===== config.mk =====
export PLATFORM = asap7
export DESIGN_NAME = seg7_scan_driver
export DESIGN_NICKNAME = d
export VERILOG_FILES = /design/src/rtl/seg7_scan_driver.sv
export SDC_FILE = /design/constraint.sdc
export NUM_CORES = 1
export LEC_CHECK = 0
export ABC_CLOCK_PERIOD_IN_PS = 600
export BUFFER_PORTS_ARGS = -buffer_cell BUFx2_ASAP7_75t_R
export CELL_PAD_IN_SITES_DETAIL_PLACEMENT = 1
export CELL_PAD_IN_SITES_GLOBAL_PLACEMENT = 2
export CORE_UTILIZATION = 40
export CORNER = TC
export CTS_CLUSTER_DIAMETER = 40
export DETAILED_ROUTE_END_ITERATION = 7
export PLACE_DENSITY = 0.82
export SLEW_MARGIN = 15
export SYNTH_ARGS = -nofsm -noshare
export SYNTH_HDL_FRONTEND = slang
export SYNTH_SLANG_ARGS = --single-unit

===== constraint.sdc =====
# times in ps, capacitances in fF
create_clock -name clk -period 600 [get_ports clk]
set_clock_uncertainty 10 [all_clocks]
set_input_delay 120 -clock clk [delete_from_list [all_inputs] [get_ports clk]]
set_output_delay 120 -clock clk [all_outputs]
set_load 2 [all_outputs]

===== src/rtl/seg7_scan_driver.sv =====
// rtl/seg7_scan_driver.sv - four-digit multiplexed 7-segment driver for a 4-bit down-counter value
// Optional feature: define LEADING_ZERO_BLANK_EN to blank the tens digit for values below 10.

module seg7_scan_driver #(
    parameter int DWELL_CYC = 25000,
    parameter int BLANK_CYC = 16
) (
    input  logic       clk,
    input  logic       Reset_n,
    input  logic [3:0] Q,
    input  logic       load,
    output logic [3:0] an,
    output logic [6:0] seg
);

    localparam int            PW      = $clog2(DWELL_CYC);
    localparam logic [PW-1:0] P_LAST  = PW'(DWELL_CYC - 1);
    localparam logic [PW-1:0] P_BLANK = PW'(BLANK_CYC);
    localparam logic [6:0]    SEG_OFF = 7'b1111111;
    localparam logic [6:0]    SEG_U   = 7'b1000001;

    function automatic logic [6:0] hex_glyph(input logic [3:0] v);
        logic [6:0] g;
        case (v)
            4'h0:    g = 7'b1000000;
            4'h1:    g = 7'b1111001;
            4'h2:    g = 7'b0100100;
            4'h3:    g = 7'b0110000;
            4'h4:    g = 7'b0011001;
            4'h5:    g = 7'b0010010;
            4'h6:    g = 7'b0000010;
            4'h7:    g = 7'b1111000;
            4'h8:    g = 7'b0000000;
            4'h9:    g = 7'b0010000;
            4'hA:    g = 7'b0001000;
            4'hB:    g = 7'b0000011;
            4'hC:    g = 7'b1000110;
            4'hD:    g = 7'b0100001;
            4'hE:    g = 7'b0000110;
            default: g = 7'b0001110;
        endcase
        return g;
    endfunction

    logic [3:0]    held_q, held_d;
    logic          wrap_q, wrap_d;
    logic [4:0]    frame_q, frame_d;
    logic [PW-1:0] p_q, p_d;
    logic [1:0]    d_q, d_d;
    logic [3:0]    an_q, an_d;
    logic [6:0]    seg_q, seg_d;

    logic       p_wrap;
    logic       ge_ten;
    logic [3:0] frame_val;
    logic [3:0] units;
    logic [6:0] tens_glyph;

    always_comb begin
        held_d = held_q;
        wrap_d = wrap_q;
        if (load) begin
            held_d = Q;
            wrap_d = (held_q == 4'd0) && (Q == 4'd15);
        end

        p_wrap = (p_q == P_LAST);
        p_d    = p_wrap ? '0 : p_q + 1'b1;
        d_d    = p_wrap ? d_q + 2'd1 : d_q;

        // Snapshot taken with post-load values so a load on the wrap edge is shown immediately.
        frame_d = (p_d == '0) ? {wrap_d, held_d} : frame_q;
    end

    // Outputs are computed from next-state p/d/frame so the registered outputs line up with p_q/d_q.
    always_comb begin
        frame_val = frame_d[3:0];
        ge_ten    = (frame_val >= 4'd10);
        units     = ge_ten ? frame_val - 4'd10 : frame_val;
`ifdef LEADING_ZERO_BLANK_EN
        tens_glyph = ge_ten ? hex_glyph(4'd1) : SEG_OFF;
`else
        tens_glyph = ge_ten ? hex_glyph(4'd1) : hex_glyph(4'd0);
`endif

        an_d  = 4'b1111;
        seg_d = SEG_OFF;
        if (p_d >= P_BLANK) begin
            an_d = ~(4'b0001 << d_d);
            case (d_d)
                2'd0:    seg_d = hex_glyph(units);
                2'd1:    seg_d = tens_glyph;
                2'd2:    seg_d = hex_glyph(frame_val);
                default: seg_d = frame_d[4] ? SEG_U : SEG_OFF;
            endcase
        end
    end

    always_ff @(posedge clk) begin
        if (!Reset_n) begin
            held_q  <= 4'd0;
            wrap_q  <= 1'b0;
            frame_q <= 5'd0;
            p_q     <= '0;
            d_q     <= 2'd0;
            an_q    <= 4'b1111;
            seg_q   <= SEG_OFF;
        end else begin
            held_q  <= held_d;
            wrap_q  <= wrap_d;
            frame_q <= frame_d;
            p_q     <= p_d;
            d_q     <= d_d;
            an_q    <= an_d;
            seg_q   <= seg_d;
        end
    end

    assign an  = an_q;
    assign seg = seg_q;

endmodule


# Word-level counts from Yosys, hierarchy flattened
# Memory sizes are Yosys's and may differ from the RTL's.
# Cells that the tools add are included.
# classes
n_bitwise	1
n_reduce_logical	5
n_shift	1
n_mux	9
n_addsub	3
n_lt_le_gt_ge	2
n_eq_ne	4
# ops
op	n
$pmux W7 S3	1
$add A15 B1 Y15 const B	1
$eq A15 B15 Y1 const B	1
$ge A15 B5 Y1 const B	1
$logic_not A15 Y1	1
$mux W15	1
$mux W6	2
$mux W4	2
$mux W5	1
$eq A4 B4 Y1 const B	1
$ge A4 B4 Y1 const B	1
$logic_not A4 Y1	1
$not A4 Y4	1
$shl A1 B2 Y4 const A	1
$sub A4 B4 Y4 const B	1
$add A2 B1 Y2 const B	1
$eq A2 B1 Y1 const B	1
$eq A2 B2 Y1 const B	1
$logic_not A2 Y1	1
$mux W2	1
$reduce_and A2 Y1	1
$logic_and A1 B1 Y1	1
$mux W1	1
# word_totals
regBits	38
word_cells	34
inputBits	7
memories	2
rom_bits	224
output_inout_bits	11
# memory_table
memory	words	width	rd	rd_ports_with_merged_regs	write_ports	line	rtl
(no name shown)	16	7	1	0	0	24	case (v)
(no name shown)	16	7	1	0	0	24	

# Longest topological paths before layout
# Gate-level depths: netlist of run 1.
# An unclocked memory read counts as a cell.
# depth
depth_word	8
ltp_mapped	11
mapped_depth_nobuf	8

# Worst setup path before layout of run 1
# Ideal clock, no wire load.
# synth_timing
kind	register to register
from	register p_q[4]
to	register seg_q[5], in the netlist seg[5]
synth_period_minus_slack_ps	450.6
setup_ps	20.0
required_ps	570.0
path_stages_with_launch	11
arrival_time_ps	420.5
setup_slack_ps	149.4
cell_sequence	DFFHQNx1 -> OR5x1 -> OR4x1 -> BUFx6f -> OR4x2 -> BUFx6f -> AND3x1 -> AOI21x1 -> OA21x2 -> AO221x1 -> AO211x2
# synth_via
elab_chain_len	8
word_cells_on_any_way	19
classes_between	add/sub (2); order compare (2); eq/ne (3); mux (7); reduce/logical (3); memory (2)
# synth_lines
element	line	rtl
start: declaration	48	logic [PW-1:0] p_q, p_d;
start signal: assignment	112	p_q <= p_d;
$add A15 B1 Y15 or $eq A15 B15 Y1 (tied branches)	68, 67	
$mux W15	68	p_d = p_wrap ? '0 : p_q + 1'b1;
$logic_not A15 Y1	72	frame_d = (p_d == '0) ? {wrap_d, held_d} : frame_q;
$mux W5	72	
$sub A4 B4 Y4 or $ge A4 B4 Y1 (tied branches)	79, 78	
$mux W4	79	units = ge_ten ? frame_val - 4'd10 : frame_val;
$mem_v2 Z16 W7	--	
$pmux W7 S3	90	case (d_d)
end signal: assignment	115	seg_q <= seg_d;
end: declaration	51	logic [6:0] seg_q, seg_d;
# Several ways; a longest one is shown, not always the timed one.
# A chain may end at the register's enable or synchronous reset.

# Worst setup path after layout of run 1
# layout_timing
from	register p_q[4]
to	register seg_q[0], in the netlist seg[0]
# The elaborated chain is that of the path after synthesis.

==> results.json, run 1 <==
{
  "use_m4": 0.02004,
  "drtIter0Drc": 74,
  "holdBufCountCts": 0,
  "cts_buffer_depth": 2,
  "synth-compound-area-share": 0.2134,
  "fin_ws_ps": 94.60,
  "busiest_layer": "M2",
  "tns_ps": 0,
  "dr.pass1.iters": 3,
  "root_buffer": "BUFx2",
  "cts_buffers": 5,
  "slew_headroom": 0.5298,
  "critPathLaunch": "p_q[4]$_SDFF_PN0_",
  "grt_max_degree": 28,
  "place_ws_ps": 97.13,
  "layout_common_cells": "DFFHQNx1, AND3x1, BUFx2",
  "synth-main-ff-cell": "DFFHQNx1",
  "hp-start": "wrap_q$_SDFF_PN0_",
  "ant_nets": 0,
  "fin_crit_ps": 505.4,
  "syn_inst": 265,
  "worst_pin_slew_ps": 150.5,
  "grt_use_total": 0.06242,
  "place.gp.congestion": 0.5577,
  "ys_warn_count": 1,
  "yosys_register_bits": 38,
  "yosys.area_share.simple": 0.3500,
  "synth_comb_area_leader": "simple AND/OR/NAND/NOR gates",
  "portBuffers": 17,
  "core_area_um2": 80.35,
  "power.density_mw_per_mm2": 3487,
  "ir_drop_mv": 0.8951,
  "critPathRequiredTime_ps": 636,
  "cts_setup_buffers": 0,
  "insertion_delay_ps": 56,
  "cts_resized": 0,
  "routed_wl_um": 592,
  "placed_cells": 334,
  "status": "completed",
  "fp-row-count": 33,
  "vias": 2251,
  "grt_pass1_vias": 2203,
  "ioPinCount": 18,
  "worstSetupPathType": "register to register",
  "avgRoutedWirePerCell_um": 1.731,
  "synth_seq_area_share": 0.3358,
  "place_area_um2": 34.88,
  "cts_sinks": 38,
  "power.leakage_nw": 34.74,
  "use_m2": 0.1507,
  "synth.area.top_cells": "DFFHQNx1, AND3x1, NAND2x1, AND2x2, AO21x1",
  "die_area_um2": 122.8,
  "cp.arrival_ps": 542,
  "route.detailed.drc": 0,
  "cts_tree": "done",
  "setup_viol": 0,
  "finalHoldViolCount": 0,
  "drive_gt1_frac": 0.3225,
  "synth_fa_ha_area_frac": 0,
  "synth-async-reset-ratio": 0,
  "path_max_fanout": 15,
  "vias_per_cell": 6.582,
  "overflow": 0,
  "final_cells": 342,
  "cts_htree_levels": 2,
  "nNetsFinal": 282,
  "clk_pin_slew_worst_paths_ps": 41,
  "cp-start-kind": "register",
  "synth_area_um2": 33.00,
  "hold_path_class": "register to register",
  "synth_top_cell_by_area": "DFFHQNx1",
  "synth_cell_type_count": 33,
  "postLayoutCellArea_um2": 35.49,
  "syn_nets": 272,
  "die_y_um": 11.08,
  "die_width_um": 11.08,
  "final_common_cell": "DFFHQNx1",
  "endpoint_kind": "register",
  "synth-xor-area-share": 0.03403,
  "n_fill_cell": 531,
  "syn_to_final_growth_pct": 7.555,
  "fmax_mhz": 1979,
  "period_share": 0.8423,
  "diodes": 0,
  "rsz0062_at_grt": "false",
  "syn_area_per_cell_um2": 0.1245,
  "cap_violations": 0,
  "synth_top_area_frac": 0.3358,
  "dpl.hpwl_um": 438.7,
  "grt_pass1_wl_mm": 1.015,
  "initial_core_util": 0.4106,
  "rr_startpoint": "p_q[4]$_SDFF_PN0_",
  "slew_violations": 0,
  "m3_usage": 0.1203
}
## per-layer routing
layer,up-vias,routed length [um],part of all wire
M7,-,0,0
M6,0,0,0
M5,0,6,0.010
M4,5,28,0.047
M3,56,283,0.48
M2,1235,274,0.46
M1,955,-,-
## synthesized netlist by cell type, types with 3 or more instances
| cell type | number |
|---|---|
| AND2x2 | 19 |
| AND3x1 | 22 |
| AND4x1 | 14 |
| AO21x1 | 17 |
| AO221x1 | 3 |
| AOI21x1 | 5 |
| BUFx2 | 10 |
| BUFx6f | 3 |
| DFFHQNx1 | 38 |
| INVx1 | 21 |
| NAND2x1 | 20 |
| NOR2x1 | 9 |
| OA211x2 | 7 |
| OA21x2 | 12 |
| OAI21x1 | 9 |
| OR2x2 | 12 |
| OR3x1 | 14 |
| OR4x1 | 5 |
| OR5x1 | 4 |
| XOR2x2 | 6 |
## cell families after synthesis
family	after synthesis
AOI/OAI and AO/OA	61
xor gates and xnor gates	7
buffers and inverters	35
DFF	38
and+or+nand+nor	124
## power breakdown
group / switching [mW] / internal (mW) / total (mW)
Combinational: 0.00392 / 0.00371 / 0.00766
Sequential: 0.00101 / 0.0752 / 0.0762
Clock: 0.0288 / 0.0110 / 0.0398
Total: 0.0337 / 0.0900 / 0.124
## critical path, cell delays in order (launching register included)
cell and delay, ps:
DFFHQNx1 78, OR5x1 69, OR4x1 68, OR4x2 78, AND3x1 33, NOR2x1 56, AND4x1 52, OA31x2 31
OR4x1 17
## per-stage QoR
step / total power [mW] / util / hold WS, ps
floorplan: 0.08612 / - / 54.66
global placement: 0.08731 / 0.4340 / 56.80
detailed placement: 0.08737 / 0.4340 / 57.00
CTS: 0.1249 / 0.4417 / 55.98
global route: 0.1274 / 0.4417 / 58.05
finish: 0.1237 / 0.4417 / 55.86
## final timing paths
check	end	slack [ps]	cells past startpoint
worst max-delay path	seg[0]$_SDFF_PN1_	95	8
worst min-delay path	wrap_q$_SDFF_PN0_	56	2
worst max register to register	seg[0]$_SDFF_PN1_	95	8
worst min register to register	wrap_q$_SDFF_PN0_	56	2
## registers in the layout, indices dropped and copies added, names as in the netlist
signal	flops
p_q	15
seg	7
frame_q	5
an	4
held_q	4
d_q	2
wrap_q	1
## cell type report
class	count	area (um2)	area share
clock buffers	5	0.3645	0.01027
repair buffers	17	1.239	0.03492
inverters	21	0.9185	0.02588
multi-input cells	192	19.71	0.5555
flip-flops and latches	38	11.08	0.3122
clock inverters	3	0.2479	0.006984
well taps	66	1.925	0.05423
(Power assumes the default switching activity.)
==> run 2, diff against run 1 <==
--- a/config.mk
+++ b/config.mk
@@ -5,15 +5,16 @@
 export SDC_FILE = /design/constraint.sdc
 export NUM_CORES = 1
 export LEC_CHECK = 0
-export ABC_CLOCK_PERIOD_IN_PS = 600
+export ABC_AREA = 1
+export ABC_CLOCK_PERIOD_IN_PS = 480
 export BUFFER_PORTS_ARGS = -buffer_cell BUFx2_ASAP7_75t_R
 export CELL_PAD_IN_SITES_DETAIL_PLACEMENT = 1
 export CELL_PAD_IN_SITES_GLOBAL_PLACEMENT = 2
-export CORE_UTILIZATION = 40
+export CORE_UTILIZATION = 39
 export CORNER = TC
 export CTS_CLUSTER_DIAMETER = 40
 export DETAILED_ROUTE_END_ITERATION = 7
-export PLACE_DENSITY = 0.82
+export PLACE_DENSITY = 0.81
 export SLEW_MARGIN = 15
 export SYNTH_ARGS = -nofsm -noshare
 export SYNTH_HDL_FRONTEND = slang
==> constraint.sdc (replaced) <==
# times in ps, capacitances in fF
create_clock -name clk -period 480 [get_ports clk]
set_clock_uncertainty 10 [all_clocks]
set_input_delay 96 -clock clk [delete_from_list [all_inputs] [get_ports clk]]
set_output_delay 96 -clock clk [all_outputs]
set_load 2 [all_outputs]
==> run 2 against run 1 <==
Against the previous run: non-clock buffer count grew 4; fmax increased by 18%; combinational power grew 0.5%; largest power group unchanged.
==> results.json, run 2 <==
{
  "status": "completed",
  "min_to": "p_q[1]$_SDFF_PN0_",
  "fmax_mhz": 2340,
  "synth_comb_area_leader": "simple AND/OR/NAND/NOR gates",
  "worst_pin_slew_ps": 93.35,
  "cts_setup_buffers": 0,
  "hold_path_class": "register to register",
  "final_util": 0.4484,
  "die_y_um": 11.47,
  "synth_area_um2": 34.98,
  "cp.arrival_ps": 457,
  "cp-start-kind": "register",
  "cts_sinks": 38,
  "yosys.area_share.simple": 0.3964,
  "yosys_register_bits": 38,
  "rr_startpoint": "p_q[4]$_SDFF_PN0_",
  "critical_path.slowest_cell": "DFFHQNx1",
  "cts_buffers": 5,
  "worstRegToRegCells": 14,
  "die_area_um2": 131.6,
  "cap_violations": 0,
  "synth-main-ff-cell": "DFFHQNx1",
  "synth_fa_ha_area_frac": 0,
  "cts_buffer_depth": 2,
  "initial_core_util": 0.4055,
  "r2r_setup_slack_ps": 53,
  "nNetsFinal": 326,
  "intPower_mw": 0.1127,
  "ant_nets": 0,
  "hp-start": "p_q[1]$_SDFF_PN0_",
  "syn_area_per_cell_um2": 0.1182,
  "final_cells": 388,
  "yosysMostFrequentCell": "INVx1",
  "hold_depth": 2,
  "diodes": 0,
  "fin_crit_ps": 427.3,
  "syn_nets": 303,
  "layout_common_cells": "INVx1, NOR2x1, NAND2x1",
  "power.leakage_nw": 36.67,
  "cts_htree_levels": 2,
  "critPathRequiredTime_ps": 509,
  "overflow": 0,
  "cts_tree": "done",
  "period_share": 0.8901,
  "avgRoutedWirePerCell_um": 1.485,
  "place_area_um2": 38.10,
  "die_width_um": 11.47,
  "fp-row-count": 34,
  "comb_power_share": 0.052,
  "regMostFlops": "p_q",
  "holdBufCountCts": 0,
  "worstSetupPathType": "register to register",
  "core_area_um2": 86.26,
  "slew_violations": 0,
  "dr.pass1.iters": 3,
  "rsz0062_at_grt": "false",
  "tns_ps": 0,
  "place_ws_ps": 55.27,
  "clk_pin_slew_worst_paths_ps": 37,
  "grt_max_degree": 18,
  "insertion_delay_ps": 54,
  "grt_pass1_vias": 2213,
  "synth-async-reset-ratio": 0,
  "power.density_mw_per_mm2": 3861,
  "synth-compound-area-share": 0.1763,
  "finalHoldViolCount": 0,
  "wl_m3_um": 282,
  "final_common_cell": "INVx1",
  "critPathTopFamily": "simple AND/OR/NAND/NOR gates",
  "setup_viol": 0,
  "route.detailed.drc": 0,
  "portBuffers": 17,
  "dpl.hpwl_um": 483.5,
  "drtIter0Drc": 18,
  "synth_top_area_frac": 0.3168,
  "synth_cell_type_count": 27,
  "grt_pass1_wl_mm": 1.020,
  "largest_register_ff_count": 15,
  "finalPower_mw": 0.1493,
  "synth.area.top_cells": "DFFHQNx1, NOR2x1, NAND2x1, AOI21x1, INVx1",
  "pwr-share-clk": 0.313,
  "placed_cells": 380,
  "root_buffer": "BUFx2",
  "postLayoutCellArea_um2": 38.68,
  "highest_layer": "M5",
  "ir_drop_mv": 1.026,
  "ioPinCount": 18,
  "cts_resized": 0,
  "syn_to_final_growth_pct": 10.59,
  "path_max_fanout": 10,
  "vias": 2153,
  "synth_common_cells": "INVx1, NOR2x1, NAND2x1, DFFHQNx1, AND2x2",
  "seq_power_share": 0.635,
  "crit_top_cell": "NAND2x1",
  "r2r-end": "seg[5]$_SDFF_PN1_",
  "synth-xor-area-share": 0.03710,
  "critPathMaxStageDelay_ps": 78,
  "wl_m2_um": 259,
  "place.gp.congestion": 0.5673,
  "slew_headroom": 0.7083,
  "swShare": 0.2453,
  "vias_per_cell": 5.549,
  "drive_gt1_frac": 0.2563,
  "p_sw_mw": 0.03663,
  "fin_ws_ps": 52.73,
  "syn_inst": 296,
  "endpoint_kind": "register",
  "cp_cell_sequence": "AND2x2, NAND2x1, INVx1, NAND3x2, OAI21x1, BUFx3, NOR2x1, NOR2x2, NAND2x1, INVx1, AO21x1, INVx2, NAND2x1, OAI21x1",
  "whs_ps": 58.13,
  "synth_top_cell_by_area": "DFFHQNx1",
  "grt_use_total": 0.05868,
  "m4WireLength_um": 25,
  "ys_warn_count": 1,
  "synth_seq_area_share": 0.3168,
  "cp_num_buf_inv": 4,
  "routed_wl_um": 576
}
## run 2: kinds of logic (layout without fill, tap and decap cells)
| kind of cell | after synthesis | after routing |
|---|---|---|
| simple gates | 141 | 141 |
| xor+xnor | 8 | 8 |
| compound gates | 56 | 56 |
| flops | 38 | 38 |
| buf+inv | 53 | 77 |
## run 2: worst min-delay path, cell delays in order (launching register included)
cell,delay (ps)
DFFHQNx1,61
NAND2x1,10
AND3x1,16
## run 2: cell type report
type | instances | area, um2
Clock buffer | 7 | 0.5103
Timing Repair Buffer | 21 | 1.589
Tap cell | 68 | 1.983
Sequential cell | 38 | 11.08
Fill cell | 600 | 47.57
Clock inverter | 1 | 0.07290
Inverter | 48 | 2.114
Multi-Input combinational cell | 205 | 21.33
## run 2: per-layer routing
layer / vias to the layer above / GRT usage
M7: - / 0
M6: 0 / 0
M5: 0 / 0.01555
M4: 10 / 0.01773
M3: 41 / 0.1173
M2: 1140 / 0.1341
M1: 962 / -
## run 2: worst max-delay path by stage
stage                                  from                 to  slack [ps]  cells past startpoint
after global routing      p_q[4]$_SDFF_PN0_  seg[5]$_SDFF_PN1_          28                     14
after floorplan           p_q[4]$_SDFF_PN0_  seg[5]$_SDFF_PN1_          86                     13
after detailed placement  p_q[4]$_SDFF_PN0_  seg[5]$_SDFF_PN1_          55                     14
after global placement    p_q[4]$_SDFF_PN0_  seg[5]$_SDFF_PN1_          59                     14
final                     p_q[4]$_SDFF_PN0_  seg[5]$_SDFF_PN1_          53                     14
after CTS                 p_q[4]$_SDFF_PN0_  seg[5]$_SDFF_PN1_          50                     14
## run 2: power by group through the flow
stage	sequential (mW)	combinational, mW	clock (mW)
2_1_floorplan	0.0990	0.00609	0
3_3_place_gp	0.0991	0.00770	0
3_5_place_dp	0.0991	0.00778	0
4_1_cts	0.0949	0.00780	0.0481
5_1_grt	0.0949	0.00816	0.0505
6_report	0.0949	0.00770	0.0467
==> run 3, diff against run 2 <==
--- a/config.mk
+++ b/config.mk
@@ -14,7 +14,9 @@
 export CORNER = TC
 export CTS_CLUSTER_DIAMETER = 40
 export DETAILED_ROUTE_END_ITERATION = 7
+export GPL_ROUTABILITY_DRIVEN = 0
 export PLACE_DENSITY = 0.81
+export REMOVE_ABC_BUFFERS = 1
 export SLEW_MARGIN = 15
 export SYNTH_ARGS = -nofsm -noshare
 export SYNTH_HDL_FRONTEND = slang
==> run 3 against run 2 <==
Against the previous run: first-iteration DRC count decreased by 44%; sequential share of layout area fell by 0.13 points; cell area is 0.45% higher; non-clock buffer count did not move; critical path type unchanged; critical endpoint unchanged; largest cell class unchanged; highest routed layer unchanged.
==> results.json, run 3 (synthesis results as in run 2) <==
{
  "syn_to_final_growth_pct": 11.09,
  "rsz0062_at_grt": "false",
  "finalHoldViolCount": 0,
  "power.density_mw_per_mm2": 4095,
  "vias_per_cell": 5.668,
  "grt_pass1_wl_um": 994,
  "cts_sinks": 38,
  "cts_htree_levels": 2,
  "route.detailed.drc": 0,
  "status": "completed",
  "holdBufCountCts": 0,
  "layout_common_cells": "INVx1, NOR2x1, NAND2x1",
  "vias": 2199,
  "cts_buffer_depth": 2,
  "overflow": 0,
  "worstSetupPathType": "register to register",
  "nNetsFinal": 326,
  "fin_crit_ps": 421.0,
  "final_util": 0.4505,
  "avgRoutedWirePerCell_um": 1.515,
  "routed_wl_um": 588,
  "drtIter0Drc": 10,
  "tns_ps": 0,
  "critPathRequiredTime_ps": 510,
  "hold_path_class": "register to register",
  "dpl.hpwl_um": 482.8,
  "fmax_mhz": 2375,
  "worstRegToRegCells": 14,
  "cap_violations": 0,
  "drive_gt1_frac": 0.2563,
  "place_area_um2": 38.10,
  "regMostFlops": "p_q",
  "slew_headroom": 0.7293,
  "grt_pass1_vias": 2132,
  "n_fill_cell": 590,
  "grt_max_degree": 18,
  "diodes": 0,
  "setup_viol": 0,
  "cts_tree": "done",
  "cp-start-kind": "register",
  "path_max_fanout": 10,
  "largest_register_ff_count": 15,
  "die_width_um": 11.47,
  "ant_nets": 0,
  "worst_pin_slew_ps": 86.63,
  "cts_buffers": 5,
  "die_y_um": 11.47,
  "cp.arrival_ps": 452,
  "die_area_um2": 131.6,
  "slew_violations": 0,
  "core_area_um2": 86.26,
  "dr.pass1.iters": 3,
  "initial_core_util": 0.4055,
  "ioPinCount": 18,
  "fin_ws_ps": 58.96,
  "power.leakage_nw": 36.97,
  "root_buffer": "BUFx2",
  "cts_setup_buffers": 0,
  "period_share": 0.8772,
  "portBuffers": 17,
  "final_common_cell": "INVx1",
  "hold_depth": 2,
  "insertion_delay_ps": 54,
  "ir_drop_mv": 0.9458,
  "final_cells": 388,
  "fp-row-count": 34,
  "cts_resized": 0,
  "endpoint_kind": "register",
  "place_ws_ps": 60.67,
  "clk_pin_slew_worst_paths_ps": 35,
  "placed_cells": 380,
  "grt_use_total": 0.05723,
  "postLayoutCellArea_um2": 38.86
}
-- run 3: cell count changes in the layout (fill, tap and decap cells not counted), sizes merged --
| cell | before | now |
|---|---|---|
| INV | 49 | 48 |
| BUF | 28 | 29 |
-- run 3: through the flow --
step / total power, mW / hold slack [ps]
5_1_grt: 0.1633 / 61.31
3_5_place_dp: 0.1069 / 59.76
6_report: 0.1591 / 58.53
4_1_cts: 0.1606 / 59.07
3_3_place_gp: 0.1068 / 59.75
2_1_floorplan: 0.1042 / 57.48
-- run 3: metal layers --
layer  vias to the layer above  routed length [um]  track usage
M4                          12                  22      0.01743
M5                           0                   8      0.01182
M1                         963                   -            -
M7                           -                   0            0
M6                           0                   0            0
M2                        1178                 268       0.1352
M3                          46                 288       0.1129
-- run 3: power breakdown --
part / internal, mW / switching [mW] / total, mW
registers: 0.0939 / 0.000953 / 0.0949
clock network: 0.0251 / 0.0314 / 0.0565
logic: 0.00319 / 0.00448 / 0.00769
total: 0.122 / 0.0368 / 0.159
-- run 3: area by class of cell --
| class | instances | area, um2 | share of cell area |
|---|---|---|---|
| Multi-Input combinational cell | 205 | 21.33 | 0.5490 |
| Sequential cell | 38 | 11.08 | 0.2852 |
| Inverter | 48 | 2.114 | 0.05441 |
| Tap cell | 68 | 1.983 | 0.05103 |
| Timing Repair Buffer | 21 | 1.589 | 0.04090 |
| Clock buffer | 8 | 0.7582 | 0.01951 |
-- run 3: worst max-delay path: stages (launching register included) --
cell and delay (ps):
DFFHQNx1 72, NOR2x2 28, NAND2x2 28, NOR2x2 26
NAND3x2 20, OAI21x1 16, BUFx3 32, NOR2x1 21
NOR2x2 30, NAND2x1 33, INVx1 12, AO21x1 28
INVx2 15, NAND2x1 15, OAI21x1 13
-- run 3: path summary, 6_finish.rpt --
check,end,slack [ps],from
worst max-delay path,seg[5]$_SDFF_PN1_,59,p_q[0]$_SDFF_PN0_
worst min-delay path,p_q[1]$_SDFF_PN0_,59,p_q[1]$_SDFF_PN0_
worst max register to register,seg[5]$_SDFF_PN1_,59,p_q[0]$_SDFF_PN0_
worst min register to register,p_q[1]$_SDFF_PN0_,59,p_q[1]$_SDFF_PN0_
